File: src/rtl/ttl_bist_pkg.sv
// Shared types and helpers for the TTL_7400 built-in self-test controller.
package ttl_bist_pkg;

    localparam int unsigned NUM_GATES = 4;
    localparam int unsigned NUM_STEPS = 4;

    typedef enum logic [1:0] {
        ST_IDLE   = 2'd0,
        ST_SETTLE = 2'd1,
        ST_SAMPLE = 2'd2,
        ST_REPORT = 2'd3
    } bist_state_t;

    // Pattern code u = (v + k) mod 4 for gate k at step v, returned as {B, A}.
    // Rotating by gate index gives neighbouring gates different inputs.
    function automatic logic [1:0] vec(input logic [1:0] v, input logic [1:0] k);
        return v + k;
    endfunction

    function automatic logic nand_exp(input logic a, input logic b);
        return ~(a & b);
    endfunction

endpackage

File: src/rtl/bist_settle_timer.sv
// 8-bit loadable down-counter that times the settle window after each vector.
module bist_settle_timer (
    input  logic       clk,
    input  logic       rst,
    input  logic       load,
    input  logic       dec,
    input  logic [7:0] load_val,
    output logic [7:0] value,
    output logic       expire
);

    // Load has priority; decrement saturates at zero.
    always_ff @(posedge clk) begin
        if (rst) begin
            value <= '0;
        end else if (load) begin
            value <= load_val;
        end else if (dec && (value != '0)) begin
            value <= value - 8'd1;
        end
    end

    assign expire = (value == 8'd1);

endmodule

File: src/rtl/ttl_7400_bist.sv
// Self-test controller for one quad 2-input NAND package: drives four
// rotated vectors, samples Y after a settle window and records failures.
module ttl_7400_bist
    import ttl_bist_pkg::*;
#(
    parameter int unsigned SETTLE_CYCLES = 4
) (
    input  logic       CLK,
    input  logic       RST,
    input  logic       START,
    input  logic       Y1,
    input  logic       Y2,
    input  logic       Y3,
    input  logic       Y4,
    output logic       A1,
    output logic       B1,
    output logic       A2,
    output logic       B2,
    output logic       A3,
    output logic       B3,
    output logic       A4,
    output logic       B4,
    output logic       BUSY,
    output logic       DONE,
    output logic       PASS,
    output logic [3:0] FAIL_MAP,
    output logic [1:0] FAIL_STEP
);

    localparam logic [7:0] SETTLE_LOAD = SETTLE_CYCLES[7:0];
    localparam logic [1:0] LAST_STEP   = 2'(NUM_STEPS - 1);

    bist_state_t state;
    logic [1:0]  step;
    logic [3:0]  a_reg, b_reg;
    logic [3:0]  a_nxt, b_nxt;
    logic [3:0]  exp_y, mismatch;
    logic [1:0]  drive_step;
    logic [7:0]  cnt_value;
    logic        cnt_expire;
    logic        cnt_load;
    logic        start_run;
    logic        last_step;

    assign start_run = (state == ST_IDLE) && START;
    assign last_step = (step == LAST_STEP);
    assign cnt_load  = start_run || ((state == ST_SAMPLE) && !last_step);

    bist_settle_timer u_timer (
        .clk      (CLK),
        .rst      (RST),
        .load     (cnt_load),
        .dec      (state == ST_SETTLE),
        .load_val (SETTLE_LOAD),
        .value    (cnt_value),
        .expire   (cnt_expire)
    );

    // Expected Y for the current step and next-step drive vectors.
    always_comb begin
        logic [1:0] u_cur;
        logic [1:0] u_nxt;
        exp_y      = '0;
        a_nxt      = '0;
        b_nxt      = '0;
        drive_step = (state == ST_IDLE) ? 2'd0 : step + 2'd1;
        for (int unsigned k = 0; k < NUM_GATES; k++) begin
            u_cur    = vec(step, 2'(k));
            u_nxt    = vec(drive_step, 2'(k));
            exp_y[k] = nand_exp(u_cur[0], u_cur[1]);
            a_nxt[k] = u_nxt[0];
            b_nxt[k] = u_nxt[1];
        end
        mismatch = exp_y ^ {Y4, Y3, Y2, Y1};
    end

    // Controller FSM, step counter, gate-input and result registers.
    always_ff @(posedge CLK) begin
        if (RST) begin
            state     <= ST_IDLE;
            step      <= '0;
            a_reg     <= '0;
            b_reg     <= '0;
            BUSY      <= 1'b0;
            DONE      <= 1'b0;
            PASS      <= 1'b0;
            FAIL_MAP  <= '0;
            FAIL_STEP <= '0;
        end else begin
            case (state)
                ST_IDLE: begin
                    DONE <= 1'b0;
                    if (START) begin
                        FAIL_MAP  <= '0;
                        FAIL_STEP <= '0;
                        PASS      <= 1'b0;
                        step      <= '0;
                        a_reg     <= a_nxt;
                        b_reg     <= b_nxt;
                        BUSY      <= 1'b1;
                        state     <= ST_SETTLE;
                    end
                end
                ST_SETTLE: begin
                    if (cnt_expire) begin
                        state <= ST_SAMPLE;
                    end
                end
                ST_SAMPLE: begin
                    FAIL_MAP <= FAIL_MAP | mismatch;
                    if ((FAIL_MAP == '0) && (mismatch != '0)) begin
                        FAIL_STEP <= step;
                    end
                    if (last_step) begin
                        // PASS is set on entry to REPORT so it is valid while DONE is high.
                        PASS  <= ((FAIL_MAP | mismatch) == '0);
                        BUSY  <= 1'b0;
                        DONE  <= 1'b1;
                        state <= ST_REPORT;
                    end else begin
                        step  <= step + 2'd1;
                        a_reg <= a_nxt;
                        b_reg <= b_nxt;
                        state <= ST_SETTLE;
                    end
                end
                ST_REPORT: begin
                    DONE  <= 1'b0;
                    state <= ST_IDLE;
                end
                default: begin
                    state <= ST_IDLE;
                end
            endcase
        end
    end

    assign A1 = a_reg[0];
    assign A2 = a_reg[1];
    assign A3 = a_reg[2];
    assign A4 = a_reg[3];
    assign B1 = b_reg[0];
    assign B2 = b_reg[1];
    assign B3 = b_reg[2];
    assign B4 = b_reg[3];

endmodule

File: config.mk
export PLATFORM = ihp-sg13g2
export DESIGN_NAME = ttl_7400_bist
export DESIGN_NICKNAME = d
export VERILOG_FILES = /design/src/rtl/ttl_bist_pkg.sv /design/src/rtl/bist_settle_timer.sv /design/src/rtl/ttl_7400_bist.sv
export SDC_FILE = /design/constraint.sdc
export NUM_CORES = 1
export LEC_CHECK = 0
export ABC_AREA = 1
export BUFFER_PORTS_ARGS = -buffer_cell sg13g2_buf_2
export CAP_MARGIN = 20
export CORE_MARGIN = 18
export CORE_UTILIZATION = 56
export DETAILED_ROUTE_END_ITERATION = 10
export GPL_ROUTABILITY_DRIVEN = 0
export PLACE_DENSITY = 0.81
export SLEW_MARGIN = 30
export SYNTH_ARGS = -nofsm -noshare
export SYNTH_HDL_FRONTEND = slang
export SYNTH_SLANG_ARGS = --single-unit
File: constraint.sdc
create_clock -name CLK -period 1.27 [get_ports CLK]
set_input_delay 0.254 -clock CLK [delete_from_list [all_inputs] [get_ports CLK]]
set_output_delay 0.254 -clock CLK [all_outputs]
set_load 0.05 [all_outputs]
# Yosys cells after proc, flatten, opt, wreduce, memory -nomap -nowiden

Index checks and enable logic that the tools add are counted.

Add/sub/neg operators: 7
Equality and inequality tests: 10
Muxes and demuxes: 28
Bitwise gates (word level): 10
Reduce and logical (&&, ||, !) cells: 22

Operators by type and width:

| cell                  | number |
|---|---|
| $pmux W4 S2           | 3 |
| $mux W4               | 5 |
| $mux W2               | 7 |
| $reduce_and A3 Y1     | 3 |
| $add A2 B2 Y2 const B | 4 |
| $eq A8 B1 Y1 const B  | 1 |
| $logic_not A4 Y1      | 2 |
| $ne A2 B2 Y1 const B  | 4 |
| $pmux W2 S2           | 2 |
| $pmux W2 S4           | 1 |
| $reduce_bool A8 Y1    | 1 |
| $sub A8 B1 Y8 const B | 1 |
| $eq A2 B2 Y1 const B  | 3 |
| $mux W3               | 2 |
| $pmux W1 S2           | 3 |
| $reduce_and A2 Y1     | 3 |
| $reduce_bool A2 Y1    | 3 |
| $mux W1               | 5 |
| $add A2 B1 Y2 const B | 2 |
| $and A1 B1 Y1         | 4 |
| $logic_and A1 B1 Y1   | 4 |
| $not A1 Y1            | 4 |
| $or A4 B4 Y4          | 1 |
| $reduce_bool A4 Y1    | 1 |
| 7 further kinds       | 8 |

Register bits: 29
Bits of input ports: 7
Output and inout port bits: 17
Logic and storage cells: 88

# Longest topological paths before layout

Gate-level depths: netlist of the first run.

Depth after elaboration: 8
Gate-level depth with buffers: 12
Mapped depth without buffers: 11

# Cells and area by module

A second synthesis of the first run with hierarchy kept.

Cells, all modules: 202
Area total of the unflattened synthesis: 2857.7 µm²

By module, submodules not included:

| module            | times used | cells each | area an instance (µm²) | seq. area each (µm²) |
|---|---|---|---|---|
| ttl_7400_bist     | 1          | 124        | 1865.2                 | 930.8 |
| bist_settle_timer | 1          | 78         | 992.5                  | 391.9 |

# Worst setup path after synthesis of the first run

No wires, ideal clock.

Kind: reg-to-reg
Start point: register FAIL_MAP[1]
End point: register FAIL_STEP[0]
Setup time: 0.118 ns
Arrival time: 0.799 ns
Required time: 1.152 ns
Slack: 0.353 ns
Stages on the path, launching flop included: 8
Path buffers: 0
Clock period less this slack: 0.917 ns
Cell sequence: dfrbpq_1 -> inv_1 -> nand2_1 -> nor4_1 -> nand2_1 -> nand2_1 -> nand2_1 -> nor2b_1

Word-level cells in the longest chain between the ends: 4

Ends and longest elaborated chain:

| item                               | line                 | source |
|---|---|---|
| from (decl)                        | ttl_7400_bist.sv:26  | `output logic [3:0] FAIL_MAP,` |
| from (signal assigned)             | ttl_7400_bist.sv:110 | `FAIL_MAP <= FAIL_MAP \| mismatch;` |
| $logic_not A4 Y1                   | ttl_7400_bist.sv:111 | `if ((FAIL_MAP == '0) && (mismatch != '0)) begin` |
| $logic_and A1 B1 Y1                | ttl_7400_bist.sv:111 |  |
| $ne A2 B1 Y1 (no source line)      | --                   |  |
| $reduce_and A3 Y1 (no source line) | --                   |  |
| to (signal assigned)               | ttl_7400_bist.sv:112 | `FAIL_STEP <= step;` |
| to (decl)                          | ttl_7400_bist.sv:27  | `output logic [1:0] FAIL_STEP` |

Every way passes these cells.
A chain may end at the register's enable or synchronous reset.

# Worst setup path in the final report of the first run

Start point: register step[0]
End point: register FAIL_STEP[1]

Word-level cells in the longest chain between the ends: 8
Elaborated cells on any way between the ends: 16
Classes of those cells: add/sub: 3; eq/ne: 1; bitwise: 9; reduce/logical: 3

Ends and longest elaborated chain:

| item                                           | line                 | source |
|---|---|---|
| from (decl)                                    | ttl_7400_bist.sv:34  | `logic [1:0] step;` |
| from (signal assigned)                         | ttl_7400_bist.sv:121 | `step <= step + 2'd1;` |
| $add A2 B1 Y2 or $add A2 B2 Y2 (tied branches) | ttl_bist_pkg.sv:17   | `return v + k;` |
| $and A1 B1 Y1                                  | ttl_bist_pkg.sv:21   | `return ~(a & b);` |
| $not A1 Y1                                     | ttl_bist_pkg.sv:21   |  |
| $xor A4 B4 Y4 (*)                              | ttl_7400_bist.sv:74  | `mismatch = exp_y ^ {Y4, Y3, Y2, Y1};` |
| $reduce_bool A4 Y1 (*)                         | ttl_7400_bist.sv:111 |  |
| $logic_and A1 B1 Y1 (*)                        | ttl_7400_bist.sv:111 |  |
| $ne A2 B1 Y1 (no source line) (*)              | --                   |  |
| $reduce_and A3 Y1 (no source line) (*)         | --                   |  |

Mark *: on every way between the ends. The rest lies on a longest branch, timed or not.

==> run_results.csv, run 1 <==
group,metric,value,unit
status,status,"complete, no violations",
cts,cts_max_path_buffers,2,
setup_path,cp_num_buf_inv,1,
grt,grt_pass1_vias,1216,
cts,h-tree-depth,2,
die,dieArea,10800,sq um
setup_path,cp-end-kind,"flop",
setup_path,reg2regPathDepth,10,
pwr,finalPower,1.76,mW
cts,clk_latency,200,ps
final_layout,drive_gt1_share,18.8,%
synthesis,synth_comb_area_leader,"simple AND/OR/NAND/NOR gates",
die,core,4350,sq um
setup_path,r2r-end,"FAIL_STEP[1]",
pwr,combPwrFrac,16.1,%
die,rows,17,
drt,viasPerCell,5.21,
drt,wl_metal3,1870,um
grt,grt_usage,5.63,%
final_layout,diodes,0,
setup_path,r2r_slack,140,ps
drt,wl,4170,um
die,start_util,59.6,%
cts,clock-sinks,27,
hold_path,hold_path_class,"primary input to flop",
setup_path,critPathLaunchType,"flop",
synthesis,synth-compound-area-share,10.8,%
hold_path,hold_depth,2,
grt,use_metal2,13.9,%
drt,drt_iter0_drc,46,
grt,antenna_found_initial,0,
synthesis,synth_area_leaders,"dfrbpq_1 (51%), a21oi_1 (7.4%), nand2_1 (7.0%)",
die,dieHeight,104,um
cts,ctsHoldBuffers,0,
pwr,swShare,21.8,%
place,portBuffers,23,
cts,clkTransAtPathRegs,70,ps
sta,hold_violations,0,
synthesis,syn_area_per_cell,14.8,sq um
grt,grt_pass1_wl,6770,um
pwr,p_switching,383,uW
drt,vias,1192,
sta,period_needed,1130,ps
grt,grt_max_degree,9,
synthesis,synth.distinct_cells,26,
setup_path,critPathSlowestCell,"dfrbpq_1",
setup_path,cp.arrival,1220,ps
synthesis,syn_area,2590,sq um
synthesis,yosys.area_share.xor_xnor,2.24,%
cts,cts_tree,"done",
cts,cts_resized,0,
sta,finalClockSkew,4.90,ps
drt,drt_pass1_iterations,4,
setup_path,cp_top_family,"simple AND/OR/NAND/NOR gates",
sta,slew_headroom,92.3,%
sta,post-route-period-util,88.8,%
pwr,p_int,1.37,mW
sta,drv_fanout,0,
synthesis,yosys_warnings,1,
hold_path,hp-start,"RST",
drt,ant_nets,0,
synthesis,syn_inst,175,
pwr,seq_power_share,70.0,%
sta,rsz0062_at_grt,"no",
place,dpl.hpwl,3480,um
final_layout,largest_reg_flops,8,
setup_path,required,1360,ps
synthesis,synth_top_area_share,51.1,%
sta,tns,0,ps
drt,wl_metal2,2210,um
grt,grt_use_metal3,8.99,%
cts,tritoncts.num_buffers,5,
die,well_tap_count,0,
place,dp.cells,223,
synthesis,yosysTopAreaCell,"dfrbpq_1",
drt,wl_per_cell,18.2,um
synthesis,synth_seq_area_share,51.1,%
final_layout,final_nets,237,
final_layout,synthToLayoutAreaGrowth,15.8,%
synthesis,ys_ff_latch,27,
sta,setup_viol,0,
setup_path,worst-path-max-fanout,6,
die,die_w,104,um
sta,max_slew.worst_pin.slew,193,ps
cts,root_buffer,"buf_2",
drt,drc,0,
hold_path,holdPathEnd,"state[1]",
job,max_cap_viol_count,0,
die,io_pins,24,
synthesis,synthMuxAreaShare,0,%
final_layout,final_cells,229,
drt,wl_metal4,100,um
setup_path,r2r-start,"step[0]",
synthesis,synth_simple_gate_area_share,27.1,%
grt,grt_overflow,0,
pwr,power.density,585,nW/um^2
setup_path,crit_path_max_incr_delay,240,ps
cts,postCtsSetupBuffers,0,
setup_path,path_common_cell,"nand2_1",
grt,use_metal4,0.317,%
grt,busiest_layer,"Metal2",
sta,fmax,887,MHz
pwr,leakagePower,96.1,nW
sta,drv_slew,0,
pwr,pwr-share-clk,14.0,%
setup_path,worstPathCellList,"buf_1 -> nor2_1 -> xnor2_1 -> nor2_1 -> nand2_1 -> nand2_1 -> nand2_1 -> nand2_1 -> nand2_1 -> nor2b_1",
setup_path,crit_type,"flop to flop",
pwr,ir_worst_vdd,0.00552,V
==> worst register-to-register path: cells and delay by family, from the launching register on <==
| family | cells | stage delay (ps) |
|---|---|---|
| xor+xnor | 1 | 130 |
| buf+inv | 1 | 160 |
| flops | 1 | 240 |
| simple gates | 8 | 490 |
==> per-stage QoR <==
stage	cell area, sq um	hold WS, ps	worst slack [ps]	util (%)
2_1_floorplan	2780	254	353	-
3_3_place_gp	2950	265	247	67.8
3_5_place_dp	2950	275	167	67.8
4_1_cts	3000	201	138	69.0
5_1_grt	3000	185	17.8	69.0
6_report	3000	206	142	69.0
==> cell usage after synthesis <==
master    count
dfrbpq_1     27
nand2_1      25
nor2_1       24
a21oi_1      21
inv_1        18
nand3_1      10
o21ai_1       6
inv_2         5
nor2_2        5
nor3_1        5
buf_1         4
nand2b_1      3
nor2b_1       3
xnor2_1       3
a22oi_1       2
buf_8         2
nand4_1       2
nor3_2        2
a21o_1        1
inv_4         1
nand2_2       1
nand3b_1      1
nor2b_2       1
nor4_1        1
tiehi         1
xor2_1        1
==> power by group through the flow <==
stage,clock (mW),combinational (mW),sequential [mW]
floorplan,0,0.166,1.30
detailed placement,0,0.280,1.25
global route,0.295,0.310,1.23
CTS,0.258,0.281,1.23
finish,0.245,0.282,1.23
global placement,0,0.274,1.25
==> area by class of cell <==
class	count	area, sq um
fillers	225	1350
clock buffers	5	45.4
clock inverters	1	5.44
multi-input cells	117	1040
inverters	24	145
flip-flops and latches	27	1320
repair buffers	28	245
tie cells	27	196
==> worst max path at each step <==
stage	to	cells after the start	from
2_1_floorplan	FAIL_STEP[0]	7	FAIL_MAP[1]
3_3_place_gp	FAIL_STEP[1]	11	step[0]
3_5_place_dp	FAIL_STEP[1]	11	step[1]
4_1_cts	FAIL_STEP[1]	11	step[1]
5_1_grt	FAIL_STEP[1]	11	step[1]
6_report	FAIL_STEP[1]	10	step[0]
==> per-layer routing <==
layer,up-vias,part of all wire [%]
Metal1,662,-
Metal2,509,53
Metal3,21,45
Metal4,0,2.4
Metal5,-,0
==> placed cells by master, fill, tap and decap left out, drive strengths merged <==
| cell | instances |
|---|---|
| buf | 33 |
| nor2 | 29 |
| dfrbpq | 27 |
| tiehi | 27 |
| nand2 | 26 |
| inv | 25 |
| a21oi | 21 |
| nand3 | 10 |
| nor3 | 7 |
| o21ai | 6 |
| nor2b | 4 |
| xnor2 | 3 |
| nand2b | 3 |
| nand4 | 2 |
| a22oi | 2 |
| nor4 | 1 |
| nand3b | 1 |
| a21o | 1 |
| xor2 | 1 |
==> kinds of logic (layout without fill, tap and decap cells) <==
| family | Yosys count | in the layout |
|---|---|---|
| flops | 27 | 27 |
| simple gates | 83 | 83 |
| other cells | 1 | 27 |
| buf+inv | 30 | 58 |
| compound gates | 30 | 30 |
| xor+xnor | 4 | 4 |
No activity file was read; power rests on OpenSTA's default activity.
==> inputs of run 2 (changes only) <==
==> constraint.sdc (replaced) <==
create_clock -name CLK -period 1.27 [get_ports CLK]
set_input_delay 0.0635 -clock CLK [delete_from_list [all_inputs] [get_ports CLK]]
set_output_delay 0.0635 -clock CLK [all_outputs]
set_load 0.05 [all_outputs]
==> run_results.csv, run 2 (synthesis results as in run 1) <==
group,metric,value,unit
status,status,"complete, no violations",
cts,h-tree-depth,2,
cts,clock-sinks,27,
drt,wl,4350,um
final_layout,final_nets,238,
cts,cts_max_path_buffers,2,
die,well_tap_count,0,
drt,wl_per_cell,18.9,um
setup_path,reg2regPathDepth,10,
sta,finalClockSkew,11.1,ps
sta,period_needed,1160,ps
setup_path,r2r-end,"FAIL_STEP[1]",
setup_path,cp-end-kind,"flop",
die,start_util,59.6,%
drt,ant_nets,0,
drt,drt_iter0_drc,68,
die,io_pins,24,
final_layout,drive_gt1_share,19.1,%
setup_path,r2r-start,"step[1]",
sta,rsz0062_at_grt,"no",
final_layout,layout_common_cells,"buf_2 (29), dfrbpq_1 (27), tiehi (27), nand2_1 (25), nor2_1 (24)",
die,rows,17,
die,dieArea,10800,sq um
pwr,leakagePower,99.0,nW
die,dieHeight,104,um
pwr,power.density,585,nW/um^2
drt,viasPerCell,5.37,
grt,grt_pass1_vias,1290,
sta,fmax,862,MHz
sta,max_slew.worst_pin.slew,200,ps
place,portBuffers,23,
setup_path,worstPathCellList,"buf_1 -> nor2_1 -> xnor2_1 -> nor2_1 -> nand2_1 -> nand2_1 -> nand2_1 -> nand2_1 -> nand2_1 -> nor2b_1",
sta,setup_viol,0,
setup_path,worst-path-max-fanout,5,
job,max_cap_viol_count,0,
grt,grt_max_degree,9,
cts,tritoncts.num_buffers,5,
final_layout,num-fill-cells,207,
setup_path,r2r_slack,110,ps
setup_path,crit_path_max_incr_delay,260,ps
sta,drv_fanout,0,
drt,drc,0,
final_layout,diodes,0,
setup_path,critPathLaunchType,"flop",
sta,drv_slew,0,
sta,post-route-period-util,91.3,%
setup_path,path_common_cell,"nand2_1",
cts,root_buffer,"buf_2",
drt,vias,1235,
hold_path,hold_path_class,"primary input to flop",
grt,grt_overflow,0,
sta,tns,0,ps
final_layout,fin_util,69.4,%
setup_path,required,1360,ps
grt,antenna_found_initial,0,
setup_path,critPathSlowestCell,"dfrbpq_1",
die,core,4350,sq um
setup_path,cp.arrival,1250,ps
setup_path,cp_num_buf_inv,1,
hold_path,hold_depth,4,
place,dpl.hpwl,3530,um
final_layout,synthToLayoutAreaGrowth,16.5,%
hold_path,holdPathEnd,"FAIL_MAP[3]",
drt,drt_pass1_iterations,4,
setup_path,crit_type,"flop to flop",
grt,grt_usage,6.09,%
final_layout,largest_reg_flops,8,
cts,clk_latency,210,ps
die,die_w,104,um
cts,cts_tree,"done",
pwr,ir_worst_vdd,0.00227,V
cts,clkTransAtPathRegs,80,ps
hold_path,hp-start,"Y4",
sta,hold_violations,0,
grt,grt_pass1_wl,7300,um
final_layout,layout.cells.most_common,"buf_2",
setup_path,cp_top_family,"simple AND/OR/NAND/NOR gates",
cts,postCtsSetupBuffers,0,
sta,slew_headroom,92.0,%
==> run 2: how the worst max path moves through the flow <==
stage,from,endpoint,cells after the start
2_1_floorplan,FAIL_MAP[1],FAIL_STEP[0],7
3_3_place_gp,step[0],FAIL_STEP[1],11
3_5_place_dp,step[0],FAIL_STEP[1],10
4_1_cts,step[0],FAIL_STEP[1],10
5_1_grt,step[1],FAIL_STEP[1],10
6_report,step[1],FAIL_STEP[1],10
==> run 2: cell type report <==
cell class	instances	area, sq um	area share (%)
flip-flops and latches	27	1320	43.8
repair buffers	29	263	8.72
tie cells	27	196	6.49
clock buffers	5	45.4	1.50
inverters	24	145	4.81
clock inverters	1	5.44	0.180
multi-input cells	117	1040	34.5
==> run 2: what timing repair did <==
item,in CTS,in global routing
endpoints found under the hold margin,0,1
setup endpoints to repair,0,1
hold buffers,0,1
gates resized for setup,0,1
==> run 2: worst register-to-register path, stage by stage, from the launching register on <==
cell	delay, ps
dfrbpq_1	260
buf_1	160
nor2_1	70
xnor2_1	110
nor2_1	70
nand2_1	50
nand2_1	70
nand2_1	80
nand2_1	50
nand2_1	60
nor2b_1	70
==> run 2: stage by stage <==
step | hold WS (ps) | setup WS, ps | total power, mW | instance area, sq um | instances
after floorplan | 254 | 353 | 1.46 | 2780 | 201
after global placement | 242 | 246 | 1.52 | 2950 | 223
after detailed placement | 245 | 146 | 1.53 | 2950 | 223
after CTS | 15.3 | 116 | 1.77 | 3000 | 229
after global routing | 192 | 10.4 | 1.84 | 3020 | 230
final | 178 | 110 | 1.77 | 3020 | 230
==> run 2: where the power goes <==
group	switching (mW)	internal, mW
clock	0.170	0.0818
sequential	0.0246	1.20
combinational	0.197	0.0896
total	0.392	1.37
==> run 2: routing by layer <==
| metal | GRT usage [%] | vias to the layer above | routed length, um |
|---|---|---|---|
| Metal1 | - | 665 | - |
| Metal2 | 15.7 | 548 | 2410 |
| Metal3 | 9.46 | 22 | 1870 |
| Metal4 | 0 | 0 | 76 |
| Metal5 | 0 | - | 0 |
==> inputs of run 3 (changes only) <==
--- a/config.mk
+++ b/config.mk
@@ -13,6 +13,7 @@
 export DETAILED_ROUTE_END_ITERATION = 10
 export GPL_ROUTABILITY_DRIVEN = 0
 export PLACE_DENSITY = 0.81
+export RECOVER_POWER = 100
 export SLEW_MARGIN = 30
 export SYNTH_ARGS = -nofsm -noshare
 export SYNTH_HDL_FRONTEND = slang
==> run_results.csv, run 3 (synthesis results as in run 1) <==
group,metric,value,unit
cts,clock-sinks,27,
hold_path,hold_path_class,"primary input to flop",
pwr,power.density,590,nW/um^2
sta,finalClockSkew,9.95,ps
cts,cts_tree,"done",
cts,postCtsSetupBuffers,0,
drt,wl_metal2,2380,um
final_layout,fin_util,68.3,%
final_layout,final_nets,238,
drt,wl,4340,um
sta,hold_violations,0,
die,die_w,104,um
pwr,finalPower,1.75,mW
final_layout,synthToLayoutAreaGrowth,14.6,%
drt,drc,0,
die,core,4350,sq um
drt,vias,1235,
grt,antenna_found_initial,0,
final_layout,largest_reg_flops,8,
grt,grt_usage,6.09,%
cts,clkTransAtPathRegs,80,ps
sta,post-route-period-util,90.4,%
place,portBuffers,23,
setup_path,worstPathCellList,"nand2_1 -> nor2b_1 -> nor2_2 -> inv_4 -> nor2_2 -> inv_1 -> a21oi_1",
grt,grt_max_degree,9,
die,dieHeight,104,um
setup_path,crit_type,"flop to flop",
sta,slew_headroom,91.1,%
setup_path,required,1350,ps
sta,period_needed,1150,ps
setup_path,cp.arrival,1230,ps
pwr,leakagePower,97.6,nW
die,rows,17,
place,dpl.hpwl,3530,um
die,io_pins,24,
die,well_tap_count,0,
pwr,ir_worst_vdd,0.00256,V
final_layout,diodes,0,
sta,drv_fanout,0,
final_layout,drive_gt1_share,9.13,%
grt,grt_pass1_vias,1290,
grt,grt_overflow,0,
final_layout,layout_common_cells,"dfrbpq_1 (27), tiehi (27), nand2_1 (26), nor2_1 (25), inv_1 (22)",
cts,clk_latency,210,ps
die,dieArea,10800,sq um
drt,dr.max_layer_used,"Metal4",
setup_path,cp-end-kind,"flop",
drt,wl_per_cell,18.9,um
setup_path,critPathLaunchType,"flop",
sta,rsz0062_at_grt,"no",
job,max_cap_viol_count,0,
status,status,"complete, no violations",
drt,drt_pass1_iterations,4,
final_layout,final_area,2970,sq um
setup_path,path_common_cell,"nor2_2",
cts,tritoncts.num_buffers,5,
drt,drt_iter0_drc,82,
drt,wl_metal3,1860,um
sta,setup_viol,0,
setup_path,worst-path-max-fanout,7,
cts,root_buffer,"buf_2",
drt,viasPerCell,5.37,
sta,fmax,871,MHz
place,dp.cells,223,
drt,ant_nets,0,
grt,grt_pass1_wl,7300,um
cts,cts_max_path_buffers,2,
final_layout,final_cells,230,
place,dpl-instance-area,2950,sq um
setup_path,crit_path_max_incr_delay,250,ps
sta,drv_slew,0,
sta,max_slew.worst_pin.slew,224,ps
sta,tns,0,ps
drt,wl_metal4,95,um
cts,h-tree-depth,2,
setup_path,critPathSlowestCell,"dfrbpq_1",
die,start_util,59.6,%
## run 3: metrics by stage
stage | hold slack, ps | setup WS [ps]
2_1_floorplan | 254 | 353
3_3_place_gp | 242 | 246
3_5_place_dp | 245 | 146
4_1_cts | 15.3 | 116
5_1_grt | 192 | 12.2
6_report | 177 | 121
## run 3: worst max-delay path, delay by kind of cell, from the launching register on
kind / cells / cell delay [ps]
and+or+nand+nor: 4 / 500
DFF: 1 / 250
buffers and inverters: 2 / 180
AOI/OAI and AO/OA: 1 / 80
## run 3: area by class of cell
class | count | area (sq um)
clock inverter | 1 | 5.44
inverter | 24 | 140
multi-input combinational | 117 | 1030
fill | 224 | 1380
timing repair buffer | 29 | 232
sequential | 27 | 1320
tie | 27 | 196
clock buffer | 5 | 45.4
## run 3: worst paths after layout
| kind | from | end | slack (ps) | cells after the start |
|---|---|---|---|---|
| setup reg to reg | step[1] | u_timer.value[6] | 120 | 7 |
| hold reg to reg | u_timer.value[7] | u_timer.value[7] | 290 | 2 |
| setup / recovery | step[1] | u_timer.value[6] | 120 | 7 |
| hold / removal | Y4 | FAIL_MAP[3] | 180 | 4 |
## run 3: per-layer routing
metal   global-route usage, %  vias up
Metal2                   15.7      545
Metal4                      0        0
Metal1                      -      665
Metal3                   9.46       25
Metal5                      0        -
## run 3: timing repair
action                     CTS  global route
hold endpoints to repair     0             1
resized for setup            0             1
setup endpoints to repair    0             1
hold buffers                 0             1
## run 3: where the power goes
part,internal (mW),switching (mW)
combinational,0.0802,0.197
clock,0.0817,0.169
sequential,1.20,0.0231
